This run uses the ASAP7 PDK with modified .lib files. The gates' delay, capacitance and power values were changed, so the results differ from those of the original ASAP7. The other PDK files (.lef, .gds, wire RC) are unchanged.

$ cat config.mk
export PLATFORM = asap7
export DESIGN_NAME = z88_sram_arbiter
export DESIGN_NICKNAME = d
export VERILOG_FILES = /design/src/rtl/z88_mem_pkg.sv /design/src/rtl/z88_sram_arbiter.sv
export SDC_FILE = /design/constraint.sdc
export NUM_CORES = 1
export LEC_CHECK = 0
export ABC_AREA = 1
export BC_NLDM_LIB_FILES = /design/modified/asap7sc7p5t_AO_RVT_FF_nldm_211120.lib /design/modified/asap7sc7p5t_INVBUF_RVT_FF_nldm_220122.lib /design/modified/asap7sc7p5t_OA_RVT_FF_nldm_211120.lib /design/modified/asap7sc7p5t_SIMPLE_RVT_FF_nldm_211120.lib /design/modified/asap7sc7p5t_SEQ_RVT_FF_nldm_220123.lib
export CORE_MARGIN = 1
export CORE_UTILIZATION = 60
export CORNER = BC
export DETAILED_ROUTE_END_ITERATION = 8
export DONT_BUFFER_PORTS = 1
export PLACE_DENSITY = 0.84
export RECOVER_POWER = 25
export SETUP_SLACK_MARGIN = 2.0
export SLEW_MARGIN = 20
export SYNTH_ARGS = -nofsm -noshare
export SYNTH_HDL_FRONTEND = slang
export SYNTH_SLANG_ARGS = --single-unit
$ cat constraint.sdc
# times in ps, capacitances in fF
create_clock -name clk -period 395 [get_ports clk]
set_input_delay 39.5 -clock clk [delete_from_list [all_inputs] [get_ports clk]]
set_output_delay 39.5 -clock clk [all_outputs]
set_load 5 [all_outputs]
$ cat src/rtl/z88_mem_pkg.sv
// z88_mem_pkg: memory-side types and widths shared by Blink, the screen renderer and the SRAM arbiter.
package z88_mem_pkg;
  localparam int MEM_AW = 20;
  localparam int MEM_DW = 8;
  typedef enum logic [1:0] {IDLE, ACCESS, DONE} state_e;
  typedef enum logic {OWN_CPU, OWN_VID} owner_e;
endpackage

$ cat src/rtl/z88_sram_arbiter.sv
// z88_sram_arbiter: CPU-priority sharing of one async SRAM between the Z80/Blink port and LCD fetch.
module z88_sram_arbiter
  import z88_mem_pkg::*;
#(
  parameter int AW         = MEM_AW,
  parameter int DW         = MEM_DW,
  parameter int ACC_CYCLES = 2,
  parameter int STARVE     = 8
) (
  input  logic          clk,
  input  logic          reset_n,
  input  logic          cpu_req,
  input  logic          cpu_we,
  input  logic [AW-1:0] cpu_a,
  input  logic [DW-1:0] cpu_di,
  output logic [DW-1:0] cpu_do,
  output logic          cpu_ack,
  input  logic          vid_req,
  input  logic [AW-1:0] vid_a,
  output logic [DW-1:0] vid_do,
  output logic          vid_ack,
  output logic [AW-1:0] sram_a,
  output logic [DW-1:0] sram_di,
  input  logic [DW-1:0] sram_do,
  output logic          sram_ce_n,
  output logic          sram_oe_n,
  output logic          sram_we_n
);
  localparam int CW = $clog2(ACC_CYCLES);
  localparam int VW = $clog2(STARVE + 1);
  state_e        state_q, state_d;
  owner_e        own_q, own_d;
  logic [CW-1:0] cnt_q, cnt_d;
  logic [VW-1:0] vid_wait_q, vid_wait_d;
  logic [AW-1:0] a_q, a_d;
  logic [DW-1:0] di_q, di_d, cdo_q, cdo_d, vdo_q, vdo_d;
  logic          wr_q, wr_d, ce_q, ce_d, oe_q, oe_d, we_q, we_d;
  logic          cack_q, cack_d, vack_q, vack_d, vid_win, vid_busy;
  assign vid_win  = vid_req && (!cpu_req || vid_wait_q == VW'(STARVE));
  assign vid_busy = state_q != IDLE && own_q == OWN_VID;
  always_comb begin
    state_d    = state_q;
    own_d      = own_q;
    cnt_d      = cnt_q;
    a_d        = a_q;
    di_d       = di_q;
    wr_d       = wr_q;
    cdo_d      = cdo_q;
    vdo_d      = vdo_q;
    ce_d       = 1'b1;
    oe_d       = 1'b1;
    we_d       = 1'b1;
    cack_d     = 1'b0;
    vack_d     = 1'b0;
    vid_wait_d = vid_wait_q;
    unique case (state_q)
      IDLE: if (cpu_req || vid_req) begin
        state_d = ACCESS;
        own_d   = vid_win ? OWN_VID : OWN_CPU;
        wr_d    = !vid_win && cpu_we;
        a_d     = vid_win ? vid_a : cpu_a;
        di_d    = (!vid_win && cpu_we) ? cpu_di : di_q;
        cnt_d   = CW'(ACC_CYCLES - 1);
        ce_d    = 1'b0;
        oe_d    = !vid_win && cpu_we;
      end
      ACCESS: if (cnt_q == '0) begin
        state_d = DONE;
        cack_d  = own_q == OWN_CPU;
        vack_d  = own_q == OWN_VID;
        cdo_d   = (own_q == OWN_CPU && !wr_q) ? sram_do : cdo_q;
        vdo_d   = (own_q == OWN_VID) ? sram_do : vdo_q;
      end else begin
        cnt_d = cnt_q - 1'b1;
        ce_d  = 1'b0;
        oe_d  = wr_q;
        we_d  = !wr_q;
      end
      DONE:    state_d = IDLE;
      default: state_d = IDLE;
    endcase
    // Waiting counts only while video is pending and not already being served
    if (state_q == IDLE && vid_win) vid_wait_d = '0;
    else if (vid_req && !vid_busy && vid_wait_q != VW'(STARVE)) vid_wait_d = vid_wait_q + 1'b1;
  end
  always_ff @(posedge clk or negedge reset_n) begin
    if (!reset_n) begin
      state_q    <= IDLE;
      own_q      <= OWN_CPU;
      cnt_q      <= '0;
      vid_wait_q <= '0;
      a_q        <= '0;
      di_q       <= '0;
      wr_q       <= 1'b0;
      cdo_q      <= '0;
      vdo_q      <= '0;
      ce_q       <= 1'b1;
      oe_q       <= 1'b1;
      we_q       <= 1'b1;
      cack_q     <= 1'b0;
      vack_q     <= 1'b0;
    end else begin
      state_q    <= state_d;
      own_q      <= own_d;
      cnt_q      <= cnt_d;
      vid_wait_q <= vid_wait_d;
      a_q        <= a_d;
      di_q       <= di_d;
      wr_q       <= wr_d;
      cdo_q      <= cdo_d;
      vdo_q      <= vdo_d;
      ce_q       <= ce_d;
      oe_q       <= oe_d;
      we_q       <= we_d;
      cack_q     <= cack_d;
      vack_q     <= vack_d;
    end
  end
  assign sram_a    = a_q;
  assign sram_di   = di_q;
  assign sram_ce_n = ce_q;
  assign sram_oe_n = oe_q;
  assign sram_we_n = we_q;
  assign cpu_do    = cdo_q;
  assign vid_do    = vdo_q;
  assign cpu_ack   = cack_q;
  assign vid_ack   = vack_q;
endmodule

$ cat asap7_excerpts/config.mk
# From asap7/config.mk (excerpt)
# A value set with ?= is a default, which the design's own settings replace.
export DONT_USE_CELLS          = *x1p*_ASAP7* *xp*_ASAP7*
export DONT_USE_CELLS          += SDF* ICG*
export MIN_ROUTING_LAYER       ?= M2
export MIN_CLK_ROUTING_LAYER   ?= M4
export MAX_ROUTING_LAYER       ?= M7
$ cat asap7_excerpts/tech.lef
# From asap7/lef/asap7_tech_1x_201209.lef (excerpt)
LAYER M2
  TYPE ROUTING ;
  DIRECTION HORIZONTAL ;
  WIDTH 0.018 ;
  PITCH 0.045 0.036 ;
END M2
LAYER M3
  TYPE ROUTING ;
  DIRECTION VERTICAL ;
  PITCH 0.036 ;
  WIDTH 0.018 ;
END M3
LAYER M4
  TYPE ROUTING ;
  DIRECTION HORIZONTAL ;
  PITCH 0.048 ;
  WIDTH 0.024 ;
END M4
LAYER M5
  TYPE ROUTING ;
  DIRECTION VERTICAL ;
  PITCH 0.048 ;
  WIDTH 0.024 ;
END M5
LAYER M6
  TYPE ROUTING ;
  DIRECTION HORIZONTAL ;
  PITCH 0.064 ;
  WIDTH 0.032 ;
END M6
LAYER M7
  TYPE ROUTING ;
  DIRECTION VERTICAL ;
  PITCH 0.064 ;
  WIDTH 0.032 ;
  TYPE ROUTING ;
  DIRECTION VERTICAL ;
END M7
# From asap7/lef/asap7sc7p5t_28_R_1x_220121a.lef (excerpt)
SITE asap7sc7p5t
  CLASS CORE ;
  SIZE 0.054 BY 0.270 ;
END asap7sc7p5t
$ cat asap7_excerpts/setRC.tcl
# From asap7/setRC.tcl (excerpt)
# kohm/um and fF/um, for estimates until the routed wires are extracted.
set_layer_rc -layer M2 -resistance 4.62311E-02 -capacitance 1.84542E-01
set_layer_rc -layer M3 -resistance 3.63251E-02 -capacitance 1.53955E-01
set_layer_rc -layer M4 -resistance 2.03083E-02 -capacitance 1.89434E-01
set_layer_rc -layer M5 -resistance 1.93005E-02 -capacitance 1.71593E-01
set_layer_rc -layer M6 -resistance 1.18619E-02 -capacitance 1.76146E-01
set_layer_rc -layer M7 -resistance 1.25311E-02 -capacitance 1.47030E-01
set_wire_rc -signal -resistance 3.23151E-02 -capacitance 1.73323E-01
set_wire_rc -clock -resistance 5.13971E-02 -capacitance 1.44549E-01
$ cat asap7_excerpts/modified/cells.lib
/* modified .lib: these are not the original PDK's values */
/* Excerpt of the modified library that the flow read. Cells: for some kinds of gate, the type with
   the most instances after synthesis of run 1. Some cells of the worst setup path after layout of
   run 1 are included. Delay tables are given for some arcs of that path, cut to the rows and
   columns near its slews and loads. Where several tables fit an arc's edges, the slowest sets its
   delay; tables that set no delay on this path are left out. The other tables are samples, cut to
   their first index points. Units and nominal conditions, the same in each file, are given once.
   Other cells, attributes and tables are omitted. */
/* /design/modified/asap7sc7p5t_AO_RVT_FF_nldm_211120.lib (modified) */
library (asap7sc7p5t_AO_RVT_FF_nldm_211120) {
  delay_model : table_lookup;
  capacitive_load_unit (1,ff);
  leakage_power_unit : "1pW";
  time_unit : "1ps";
  voltage_unit : "1V";
  nom_voltage : 0.77;
  lu_table_template (delay_template_7x7_x1) {
    variable_1 : input_net_transition;
    variable_2 : total_output_net_capacitance;
  }
  power_lut_template (power_template_7x7_x1) {
    variable_1 : input_transition_time;
    variable_2 : total_output_net_capacitance;
  }
  cell (AOI21x1_ASAP7_75t_R) {
    area : 0.11664;
    leakage_power () {
      value : 155.122;
    }
    pin (Y) {
      direction : output;
      function : "(!A1 * !B) + (!A2 * !B)";
      max_capacitance : 23.04;
      timing () {
        related_pin : "A2";
        timing_sense : negative_unate;
        timing_type : combinational;
        cell_rise (delay_template_7x7_x1) {
          index_1 ("5, 10, 20");
          index_2 ("0.72, 1.44, 2.88");
          values ( \
            "8.33355, 10.3817, 14.453", \
            "9.65301, 11.7291, 15.7969", \
            "11.643, 14.0416, 18.4392" \
          );
        }
      }
      timing () {
        related_pin : "B";
        timing_sense : negative_unate;
        timing_type : combinational;
        when : "(A1 * !A2)";
        cell_fall (delay_template_7x7_x1) {
          index_1 ("80, 160");
          index_2 ("0.72, 1.44");
          values ( \
            "14.5773, 18.5384", \
            "18.413, 23.5369" \
          );
        }
      }
      internal_power () {
        related_pin : "B";
        when : "(!A1 * !A2)";
        rise_power (power_template_7x7_x1) {
          index_1 ("5, 10");
          index_2 ("0.36, 0.72");
          values ( \
            "0.406, 0.411977", \
            "0.399168, 0.402484" \
          );
        }
      }
    }
    pin (A1) {
      direction : input;
      capacitance : 1.25219;
    }
    pin (A2) {
      direction : input;
      capacitance : 1.10067;
    }
    pin (B) {
      direction : input;
      capacitance : 1.25404;
    }
  }
}
/* /design/modified/asap7sc7p5t_INVBUF_RVT_FF_nldm_220122.lib (modified) */
library (asap7sc7p5t_INVBUF_RVT_FF_nldm_211120) {
  lu_table_template (delay_template_7x7_x1) {
    variable_1 : input_net_transition;
    variable_2 : total_output_net_capacitance;
  }
  power_lut_template (power_template_7x7_x1) {
    variable_1 : input_transition_time;
    variable_2 : total_output_net_capacitance;
  }
  cell (BUFx2_ASAP7_75t_R) {
    area : 0.0729;
    pin (Y) {
      direction : output;
      function : "A";
      max_capacitance : 92.16;
      timing () {
        related_pin : "A";
        timing_sense : positive_unate;
        timing_type : combinational;
        cell_fall (delay_template_7x7_x1) {
          index_1 ("20, 40");
          index_2 ("1.44, 2.88");
          values ( \
            "22.8798, 25.678", \
            "28.8705, 31.8318" \
          );
        }
      }
    }
    pin (A) {
      direction : input;
      capacitance : 0.767466;
    }
  }
  cell (BUFx6f_ASAP7_75t_R) {
    area : 0.1458;
    leakage_power () {
      value : 399.223;
    }
    pin (Y) {
      direction : output;
      function : "A";
      max_capacitance : 184.32;
    }
    pin (A) {
      direction : input;
      capacitance : 1.7731;
    }
  }
  cell (INVx1_ASAP7_75t_R) {
    area : 0.04374;
    leakage_power () {
      value : 58.0568;
    }
    pin (Y) {
      direction : output;
      function : "!A";
      max_capacitance : 46.08;
      internal_power () {
        related_pin : "A";
        rise_power (power_template_7x7_x1) {
          index_1 ("5, 10");
          index_2 ("0.72, 1.44");
          values ( \
            "0.204509, 0.210626", \
            "0.196907, 0.200589" \
          );
        }
      }
    }
    pin (A) {
      direction : input;
      capacitance : 0.724739;
    }
  }
  cell (INVx2_ASAP7_75t_R) {
    area : 0.05832;
    pin (Y) {
      direction : output;
      function : "!A";
      max_capacitance : 92.16;
      timing () {
        related_pin : "A";
        timing_sense : negative_unate;
        timing_type : combinational;
        cell_rise (delay_template_7x7_x1) {
          index_1 ("80, 160");
          index_2 ("23.04, 46.08");
          values ( \
            "82.0326, 124.133", \
            "110.844, 162.121" \
          );
        }
      }
    }
    pin (A) {
      direction : input;
      capacitance : 1.39968;
    }
  }
}
/* /design/modified/asap7sc7p5t_OA_RVT_FF_nldm_211120.lib (modified) */
library (asap7sc7p5t_OA_RVT_FF_nldm_211120) {
  lu_table_template (delay_template_7x7_x1) {
    variable_1 : input_net_transition;
    variable_2 : total_output_net_capacitance;
  }
  cell (OAI21x1_ASAP7_75t_R) {
    area : 0.11664;
    leakage_power () {
      value : 118.131;
    }
    pin (Y) {
      direction : output;
      function : "(!A1 * !A2) + (!B)";
      max_capacitance : 46.08;
      timing () {
        related_pin : "A1";
        timing_sense : negative_unate;
        timing_type : combinational;
        cell_rise (delay_template_7x7_x1) {
          index_1 ("5, 10");
          index_2 ("0.72, 1.44, 2.88");
          values ( \
            "11.5886, 14.5009, 20.1354", \
            "13.8769, 16.7434, 22.3952" \
          );
        }
      }
    }
    pin (A1) {
      direction : input;
      capacitance : 1.68533;
    }
    pin (A2) {
      direction : input;
      capacitance : 1.46733;
    }
    pin (B) {
      direction : input;
      capacitance : 1.87529;
    }
  }
}
/* /design/modified/asap7sc7p5t_SIMPLE_RVT_FF_nldm_211120.lib (modified) */
library (asap7sc7p5t_SIMPLE_RVT_FF_nldm_250407) {
  lu_table_template (delay_template_7x7) {
    variable_1 : input_net_transition;
    variable_2 : total_output_net_capacitance;
  }
  cell (AND2x2_ASAP7_75t_R) {
    area : 0.08748;
    cell_leakage_power : 166.329;
    leakage_power () {
      value : 166.329;
    }
    pin (Y) {
      direction : output;
      function : "(A * B)";
      max_capacitance : 92.16;
      timing () {
        related_pin : "B";
        timing_sense : positive_unate;
        timing_type : combinational;
        cell_fall (delay_template_7x7) {
          index_1 ("10, 20, 40, 80, 160");
          index_2 ("1.44, 2.88, 5.76, 11.52, 23.04, 46.08");
          values ( \
            "15.2601, 17.4586, 21.206, 28.0423, 41.2603, 67.516", \
            "18.3942, 20.5777, 24.3416, 31.1696, 44.3914, 70.6726", \
            "23.108, 25.4296, 29.2886, 36.1934, 49.4175, 75.6981", \
            "29.7724, 32.2742, 36.3342, 43.3245, 56.6172, 82.8786", \
            "39.3321, 42.1461, 46.4559, 53.6566, 66.9865, 93.2057" \
          );
        }
      }
    }
    pin (A) {
      direction : input;
      capacitance : 0.548561;
    }
    pin (B) {
      direction : input;
      capacitance : 0.559701;
    }
  }
  cell (NOR2x1_ASAP7_75t_R) {
    area : 0.08748;
    cell_leakage_power : 61.4697;
    leakage_power () {
      value : 61.4697;
    }
    pin (Y) {
      direction : output;
      function : "(!A * !B)";
      max_capacitance : 46.08;
      timing () {
        related_pin : "A";
        timing_sense : negative_unate;
        timing_type : combinational;
        cell_rise (delay_template_7x7) {
          index_1 ("5, 10");
          index_2 ("0.72, 1.44, 2.88");
          values ( \
            "9.40427, 12.0226, 17.1436", \
            "11.0935, 13.7954, 18.942" \
          );
        }
      }
    }
    pin (A) {
      direction : input;
      capacitance : 1.13302;
    }
    pin (B) {
      direction : input;
      capacitance : 1.14836;
    }
  }
  cell (TIEHIx1_ASAP7_75t_R) {
    area : 0.04374;
    cell_leakage_power : 1.62591;
    leakage_power () {
      value : 1.62591;
    }
    pin (H) {
      direction : output;
      function : "1";
    }
  }
}
/* /design/modified/asap7sc7p5t_SEQ_RVT_FF_nldm_220123.lib (modified) */
library (asap7sc7p5t_SEQ_RVT_FF_nldm_220123) {
  lu_table_template (delay_template_7x7) {
    variable_1 : input_net_transition;
    variable_2 : total_output_net_capacitance;
  }
  power_lut_template (passive_power_template_7x1) {
    variable_1 : input_transition_time;
  }
  cell (DFFASRHQNx1_ASAP7_75t_R) {
    area : 0.37908;
    leakage_power () {
      value : 238.339;
    }
    pin (QN) {
      direction : output;
      function : "IQN";
      max_capacitance : 46.08;
      timing () {
        related_pin : "CLK";
        timing_sense : non_unate;
        timing_type : rising_edge;
        cell_fall (delay_template_7x7) {
          index_1 ("10, 20, 40");
          index_2 ("1.44, 2.88, 5.76");
          values ( \
            "61.2877, 70.51, 84.5704", \
            "65.3699, 74.6047, 88.6658", \
            "71.4242, 80.6456, 94.7181" \
          );
        }
      }
    }
    pin (CLK) {
      direction : input;
      capacitance : 0.649066;
      internal_power () {
        when : "(!D * !RESETN * !SETN * !QN)";
        rise_power (passive_power_template_7x1) {
          index_1 ("5, 10, 20");
          values ( \
            "0.28098, 0.276914, 0.272976" \
          );
        }
      }
    }
    pin (D) {
      direction : input;
      capacitance : 0.804223;
    }
    pin (RESETN) {
      direction : input;
      capacitance : 1.03575;
    }
    pin (SETN) {
      direction : input;
      capacitance : 1.50215;
    }
    ff (IQN,IQNN) {
      clear : "!SETN";
      clocked_on : "CLK";
      next_state : "!D";
      preset : "!RESETN";
    }
  }
}
The following results are with the modified .lib, not the original.
Use of the excerpt's cells after synthesis of run 1

Cells by type:

| cell             | number | area (um^2) |
|---|---|---|
| INVx1            | 89     | 3.893 |
| AOI21x1          | 63     | 7.348 |
| DFFASRHQNx1      | 58     | 21.987 |
| NOR2x1           | 44     | 3.849 |
| AND2x2           | 26     | 2.274 |
| BUFx6f           | 5      | 0.729 |
| INVx2            | 5      | 0.292 |
| BUFx2            | 2      | 0.146 |
| OAI21x1          | 1      | 0.117 |
| TIEHIx1          | 1      | 0.044 |
| other types (12) | 42     | 4.797 |
| all cells        | 336    | 45.475 |

Worst setup path after layout of run 1, arc by arc

Extracted parasitics: loads include the wires, and delays are computed at the effective capacitance, not at the whole load.

Kind: flip-flop to flip-flop
Launch clock arrival: 64.2 ps

Arcs:

| cell        | arc       | edges        | wire delay to the input (ps) | input slew (ps) | load (fF) | arc delay (ps) | output arrival (ps) |
|---|---|---|---|---|---|---|---|
| DFFASRHQNx1 | CLK -> QN | rise -> fall | 0.0                          | 35.2            | 5.38      | 91.1           | 155.3 |
| AND2x2      | B -> Y    | fall -> fall | 0.4                          | 58.7            | 2.59      | 28.1           | 183.8 |
| AND2x2      | B -> Y    | fall -> fall | 0.1                          | 11.4            | 32.50     | 45.7           | 229.6 |
| INVx2       | A -> Y    | fall -> rise | 9.6                          | 96.0            | 31.29     | 101.6          | 340.8 |
| AOI21x1     | B -> Y    | rise -> fall | 5.0                          | 156.0           | 1.41      | 23.0           | 368.8 |
| BUFx2       | A -> Y    | fall -> fall | 0.2                          | 34.9            | 1.42      | 27.2           | 396.2 |
| AOI21x1     | A2 -> Y   | fall -> rise | 0.2                          | 10.0            | 1.05      | 10.6           | 407.0 |
| BUFx2       | A -> Y    | rise -> rise | 0.1                          | 19.5            | 1.06      | 20.6           | 427.7 |

Data arrival time: 427.8 ps
Required time: 441.4 ps
Setup slack: 13.5 ps

The following results are with the modified .lib, not the original.
==> results.cfg, run 1 <==
[setup_path]
critPathLaunchType = flop
critPathMaxFanout = 24
reg2reg_from = state_q[1]
required_ps = 441
r2r_setup_slack_ps = 14
worstSetupPathType = reg -> reg
r2r_cells = 7
endpoint_kind = flop
r2r_end = sram_a[7]
arrival_ps = 428

[detailed_routing]
dr.pass1.iters = 3
drc_errors = 0
wl_per_cell_um = 2.00
first_iter_violations = 59
detail-route-antenna-nets = 0
vias = 3800
routed_wl_um = 1200
viasPerCell = 6.32

[floorplanning]
start_util_pct = 62.9
fp.dieArea_um2 = 115
die_h_um = 10.7
die_w_um = 10.7
core_area_um2 = 72.3
io_pins = 110
rows = 31

[yosys]
ys_ff_latch = 58
yosysSeqAreaShare_pct = 48.3
synthAdderAreaFrac_pct = 0
syn_area_um2 = 45.5
synth_comb_area_leader = compound AO/OA/AOI/OAI gates
syn_inst = 336
synth-xor-area-share_pct = 0
yosysUniqueCellTypes = 22
synth_compound_area_share_pct = 21.5
ys_warn_count = 1
synthSimpleGateAreaFrac_pct = 16.7
avgSynthCellArea_um2 = 0.135

[placement]
detailed_place.area_um2 = 48.0
dp.cells = 442
dp_slack_ps = 77.8
hpwlAfterDp_um = 589
port_buffers = 0
gp_congestion = 0.522

[sta]
hold_violations = 0
setup_viol = 0
skew_ps = 5.65
slew_headroom_pct = 14.4
tightest_slew_ps = 274
fin_ws_ps = 13.5
rsz0062_at_grt = false
finalCritPeriodShare_pct = 96.6
clock.fmax_mhz = 2620
period_minus_slack_ps = 381
setup-tns-final_ps = 0
final_max_slew_viol_count = 0

[finish]
most-common-layout-cells = BUFx2, INVx1, AOI21x1
layout_commonest_cell = BUFx2
area_growth_pct = 31.9
stdcell_count = 601
n_antenna_cell = 0
drive_gt1_share_pct = 36.9
num-nets-final = 595
final_cell_area_um2 = 60.0
final_util_pct = 82.9

[global_route]
grt_pass1_wl_um = 1600
grt_max_degree = 56
grt_usage_pct = 11.3
grt_pass1_vias = 3399
overflow = 0

[pwr]
power_leakage_uw = 0.0418
peakVddDrop_mv = 5.29
power_density_nw_per_um2 = 23800

[min_path]
hold_end = sram_a[1]
hold_class = in -> reg
hp-start = vid_a[1]
worstHoldPathCells = 5

[clock_tree]
htreeDepth = 3
clk_latency_ps = 65
path_clk_slew_ps = 37
clock_sinks = 58
cts_tree = built
cts-buffers-inserted = 9
cts_hold_buffers = 102
cts_setup_buffers = 0
cts_buffer_depth = 2
clockRootBuffer = BUFx2

[status]
status = completed

[run]
cap_viol_max_count = 0
-- stage by stage --
stage	power (µW)	hold WS (ps)
6_report	1430	9.36
4_1_cts	1360	-33.3
2_1_floorplan	1000	1.84
3_5_place_dp	1020	15.4
3_3_place_gp	1010	15.4
5_1_grt	1470	6.43
-- layer usage --
layer	vias to the layer above	share of wire (%)	wire length, µm	global-route usage (%)
M7	-	0	0	0
M6	0	0	0	0
M5	0	6.0	72	5.36
M4	74	15	181	6.02
M3	403	50	605	23.5
M2	1984	28	342	20.7
M1	1339	-	-	-
-- power breakdown --
part / switching, µW / total [µW] / internal [µW]
clock: 108 / 198 / 89.2
sequential: 61.9 / 380 / 318
combinational: 521 / 851 / 330
total: 691 / 1430 / 737
-- flip-flops by register name, summed over array words and instances (netlist names), 2 cells and up --
| name | count |
|---|---|
| cpu_do | 8 |
| sram_a | 20 |
| vid_wait_q | 4 |
| vid_do | 8 |
| sram_di | 8 |
| state_q | 2 |
-- worst max-delay path by stage --
stage / from / endpoint / slack (ps) / cells after the start
6_report: state_q[1] / sram_a[7] / 14 / 7
5_1_grt: state_q[1] / sram_a[18] / 8 / 7
4_1_cts: state_q[1] / sram_a[9] / 33 / 7
3_5_place_dp: state_q[1] / sram_a[7] / 78 / 5
3_3_place_gp: state_q[1] / sram_a[10] / 85 / 5
2_1_floorplan: vid_wait_q[1] / sram_a[0] / 160 / 7
-- layout make-up --
class                      instances  area (µm²)
sequential                        58        22.0
timing repair buffer             143        10.4
tap                               62        1.81
inverter                          95        4.33
fill                             242        12.3
clock buffer                      12        1.18
multi-input combinational        169        17.4
clock inverter                     4       0.350
tie                               58        2.54
-- cells by family (layout without fill, tap and decap cells) --
family          count (synthesis)  in the layout
simple gates                   83             83
flops                          58             58
compound gates                 86             86
buf+inv                       108            254
other cells                     1             58
-- cells in the mapped netlist --
library cell	n	area [µm²]
BUFx2	2	0.146
AND4x1	1	0.102
AO21x2	2	0.204
AND2x2	26	2.27
INVx8	1	0.146
OAI21x1	1	0.117
AND3x1	6	0.525
BUFx4	1	0.102
AOI21x1	63	7.35
DFFASRHQNx1	58	22.0
AND3x2	1	0.102
INVx2	5	0.292
AND2x4	3	0.437
NOR2x2	2	0.292
AO21x1	16	1.40
BUFx12f	2	0.525
NOR2x1	44	3.85
TIEHIx1	1	0.0437
BUFx3	3	0.262
INVx1	89	3.89
AOI211x1	4	0.700
BUFx6f	5	0.729
-- critical path, cell delays in order, from the launching register on --
cell and delay [ps]:
DFFASRHQNx1 91, AND2x2 28, AND2x2 46, INVx2 102, AOI21x1 23, BUFx2 27, AOI21x1 11, BUFx2 21
(Power assumes the default switching activity.)
==> run 2, diff against run 1 <==
MAX_ROUTING_LAYER = M5   (was not set)
The following results are with the modified .lib, not the original.
==> results.cfg, run 2 (synthesis results as in run 1) <==
[min_path]
hold_class = in -> reg
worstHoldPathCells = 5
hold_end = cnt_q
hp-start = cpu_req

[pwr]
peakVddDrop_mv = 5.15
seqPwrFrac_pct = 26.6
p_sw_share_pct = 48.5
intPower_uw = 737
power_density_nw_per_um2 = 23900
power_leakage_uw = 0.0418
power_frac_comb_pct = 59.6
p_switching_uw = 694
pwr-share-clk_pct = 13.8

[sta]
rsz0062_at_grt = false
finalCritPeriodShare_pct = 96.1
skew_ps = 6.77
tightest_slew_ps = 270
slew_headroom_pct = 15.8
final_max_slew_viol_count = 0
clock.fmax_mhz = 2630
period_minus_slack_ps = 380
setup-tns-final_ps = 0
setup_viol = 0
hold_violations = 0

[finish]
layout_commonest_cell = BUFx2
n_antenna_cell = 0
area_growth_pct = 31.9
num-nets-final = 595
drive_gt1_share_pct = 36.9
largest_reg_flops = 20
most-common-layout-cells = BUFx2, INVx1, AOI21x1
final_cell_area_um2 = 60.0

[setup_path]
critPathMaxStageDelay_ps = 98
required_ps = 444
r2r_end = sram_a[14]
cp_slowest_cell = INVx2
r2r_cells = 7
reg2reg_from = state_q[1]
crit_buf_inv = 3
endpoint_kind = flop
arrival_ps = 428
critPathLaunchType = flop
cp_cell_sequence = AND2x2, AND2x2, INVx2, AOI21x1, BUFx2, AOI21x1, BUFx2
r2r_setup_slack_ps = 15
critPathMaxFanout = 24
crit_family = buffers and inverters
worstSetupPathType = reg -> reg

[floorplanning]
rows = 31
die_h_um = 10.7
die_w_um = 10.7
fp.dieArea_um2 = 115
io_pins = 110
core_area_um2 = 72.3
start_util_pct = 62.9

[global_route]
grt_pass1_vias = 3367
overflow = 0
grt_usage_pct = 15.0
grt_max_degree = 56
grt_pass1_wl_um = 1610

[clock_tree]
clockRootBuffer = BUFx2
clock_sinks = 58
cts_buffer_depth = 2
htreeDepth = 3
cts_tree = built
path_clk_slew_ps = 37
clk_latency_ps = 67
cts-buffers-inserted = 9

[detailed_routing]
drc_errors = 0
first_iter_violations = 61
vias = 3774
detail-route-antenna-nets = 0
dr.pass1.iters = 4
wl_per_cell_um = 2.05
routed_wl_um = 1230
viasPerCell = 6.28

[placement]
gp_congestion = 0.569
detailed_place.area_um2 = 48.0
port_buffers = 0
hpwlAfterDp_um = 608

[status]
status = completed

[run]
cap_viol_max_count = 0
## run 2: cell type report
class | instances | area, µm²
clock buffer | 12 | 1.18
clock inverter | 4 | 0.350
fill | 235 | 12.3
inverter | 95 | 4.33
multi-input combinational | 169 | 17.4
sequential | 58 | 22.0
tap | 62 | 1.81
tie | 58 | 2.54
timing repair buffer | 143 | 10.4
## run 2: worst max path at each step
| stage | start | endpoint | slack [ps] | cells past startpoint |
|---|---|---|---|---|
| 5_1_grt | state_q[1] | sram_a[13] | 10 | 7 |
| 2_1_floorplan | vid_wait_q[1] | sram_a[0] | 160 | 7 |
| 3_5_place_dp | state_q[1] | sram_a[13] | 78 | 5 |
| 3_3_place_gp | state_q[1] | sram_a[10] | 85 | 5 |
| 4_1_cts | state_q[1] | sram_a[10] | 33 | 7 |
| 6_report | state_q[1] | sram_a[14] | 15 | 7 |
## run 2: power groups by stage
stage / Combinational, µW / Sequential [µW] / Clock (µW)
after floorplan: 629 / 375 / 0
after detailed placement: 643 / 380 / 0
after CTS: 794 / 375 / 195
after global placement: 635 / 378 / 0
final: 853 / 381 / 198
after global routing: 880 / 386 / 204
## run 2: metal layers
| metal | track usage (%) | part of all wire [%] | routed length, µm | up-vias |
|---|---|---|---|---|
| M1 | - | - | - | 1339 |
| M2 | 20.8 | 27 | 328 | 1929 |
| M3 | 24.1 | 52 | 640 | 422 |
| M4 | 7.07 | 15 | 188 | 84 |
| M5 | 4.35 | 6.0 | 74 | 0 |
| M6 | - | 0 | 0 | 0 |
| M7 | - | 0 | 0 | - |
## run 2: timing repair
item | in CTS | in global routing
setup buffers | 0 | 0
hold buffers | 102 | 41
endpoints found under the hold margin | 106 | 30
## run 2: worst min-delay path, stage by stage
cell and delay (ps):
NOR2x1 8, BUFx2 16, INVx1 13, AOI21x1 12
NOR2x1 10
## run 2: metrics by stage
stage / worst slack (ps) / cells / hold WS, ps / power (µW) / util [%]
2_1_floorplan: 160 / 393 / 1.84 / 1000 / -
3_3_place_gp: 85.0 / 442 / 15.4 / 1010 / 66.4
3_5_place_dp: 78.5 / 442 / 15.5 / 1020 / 66.4
4_1_cts: 33.4 / 560 / -34.2 / 1360 / 79.1
5_1_grt: 9.87 / 601 / 6.66 / 1470 / 82.9
6_report: 15.4 / 601 / 8.67 / 1430 / 82.9
==> run 3, diff against run 2 <==
CELL_PAD_IN_SITES_DETAIL_PLACEMENT = 1   (was not set)
CELL_PAD_IN_SITES_GLOBAL_PLACEMENT = 2   (was not set)
CORE_UTILIZATION = 42   (was 60)
PLACE_DENSITY = 0.91   (was 0.84)
The following results are with the modified .lib, not the original.
==> results.cfg, run 3 (synthesis results as in run 1) <==
[sta]
rsz0062_at_grt = false
skew_ps = 6.26
setup_viol = 0
hold_violations = 0
setup-tns-final_ps = 0
finalCritPeriodShare_pct = 88.4
period_minus_slack_ps = 349
clock.fmax_mhz = 2870
tightest_slew_ps = 284
final_max_slew_viol_count = 0
slew_headroom_pct = 11.4

[clock_tree]
clockRootBuffer = BUFx2
cts_tree = built
path_clk_slew_ps = 34
clk_latency_ps = 65
cts-buffers-inserted = 9
cts_setup_buffers = 0
htreeDepth = 3
cts_buffer_depth = 2
clock_sinks = 58

[pwr]
intPower_uw = 721
power_frac_comb_pct = 60.5
pwr-share-clk_pct = 12.3
peakVddDrop_mv = 7.43
power_density_nw_per_um2 = 23100
p_switching_uw = 671
seqPwrFrac_pct = 27.2
p_sw_share_pct = 48.2
power_leakage_uw = 0.0414

[placement]
hpwlAfterDp_um = 626
port_buffers = 0
gp_congestion = 0.582
dp.cells = 457

[global_route]
grt_pass1_vias = 3417
grt_max_degree = 56
overflow = 0
grt_pass1_wl_um = 1650
grt_usage_pct = 11.2

[detailed_routing]
first_iter_violations = 66
drc_errors = 0
routed_wl_um = 1190
dr.pass1.iters = 2
detail-route-antenna-nets = 0
viasPerCell = 5.70
wl_per_cell_um = 1.93
vias = 3499

[finish]
most-common-layout-cells = BUFx2, INVx1, AOI21x1
area_growth_pct = 32.3
multiInputGateArea_um2 = 17.4
regArea_um2 = 22.0
stdcell_count = 614
layout_commonest_cell = BUFx2
largest_reg_flops = 20
num-nets-final = 596
drive_gt1_share_pct = 36.8
nFillCells = 820
n_antenna_cell = 0

[floorplanning]
start_util_pct = 42.7
fp.dieArea_um2 = 154
core_area_um2 = 106
rows = 38
die_w_um = 12.4
io_pins = 110
die_h_um = 12.4

[setup_path]
worstSetupPathType = reg -> reg
required_ps = 442
critPathLaunchType = flop
endpoint_kind = flop
critPathMaxFanout = 28
arrival_ps = 396

[status]
status = completed

[min_path]
hold_class = in -> reg

[run]
cap_viol_max_count = 0
## run 3: changes by cell type in the layout (fill, tap and decap cells not counted)
cell / previous run / this run
BUFx3: 0 / 1
BUFx8: 3 / 2
INVx3: 1 / 2
INVx4: 2 / 1
INVx5: 1 / 0
## run 3: final cells by class
cell class                      count  share of cell area (%)
Clock buffer                       11                    1.67
Clock inverter                      3                   0.388
Inverter                           95                    7.20
Multi-Input combinational cell    169                    28.8
Sequential cell                    58                    36.5
Tap cell                           76                    3.68
Tie cell                           58                    4.22
Timing Repair Buffer              144                    17.5
## run 3: metrics by stage
step	setup WS, ps	util (%)	hold slack [ps]	power, µW	instance area [µm²]
4_1_cts	67.2	53.9	-34.4	1350	57.3
3_3_place_gp	113	45.6	18.4	1020	48.5
3_5_place_dp	108	45.6	19.5	1030	48.5
6_report	46.0	56.6	11.5	1390	60.2
5_1_grt	36.1	56.6	6.60	1440	60.2
2_1_floorplan	160	-	1.84	1000	48.0
## run 3: layer usage
layer	vias to the layer above	GRT usage [%]	wire, µm
M2	1846	17.7	388
M7	-	-	0
M6	0	-	0
M3	244	16.5	598
M4	70	4.16	127
M1	1339	-	-
M5	0	3.92	70
## run 3: final timing paths
kind / endpoint / from / slack [ps] / cells after the start
min reg2reg: state_q[1] / cnt_q / 60 / 1
min in group asynchronous: sram_ce_n / reset_n / 14 / 4
max: sram_a[11] / vid_wait_q[1] / 46 / 8
max in group asynchronous: sram_a[0] / reset_n / 234 / 5
min: sram_a[14] / vid_a[14] / 11 / 5
max reg2reg: sram_a[11] / vid_wait_q[1] / 46 / 8
## run 3: what timing repair did
item | CTS | global route
hold buffers | 101 | 42
setup endpoints to repair | 0 | 0
endpoints found under the hold margin | 105 | 33
## run 3: power groups by stage
stage	Clock [µW]	Sequential (µW)	Combinational [µW]
4_1_cts	171	375	800
5_1_grt	180	384	879
2_1_floorplan	0	375	629
3_3_place_gp	0	380	640
6_report	171	379	842
3_5_place_dp	0	381	647
## run 3: critical path: stages, from the launching register on
cell	delay, ps
DFFASRHQNx1	79
AND2x2	28
AOI21x1	16
NOR2x2	54
INVx8	51
AOI21x1	16
BUFx2	27
AOI21x1	11
BUFx2	21
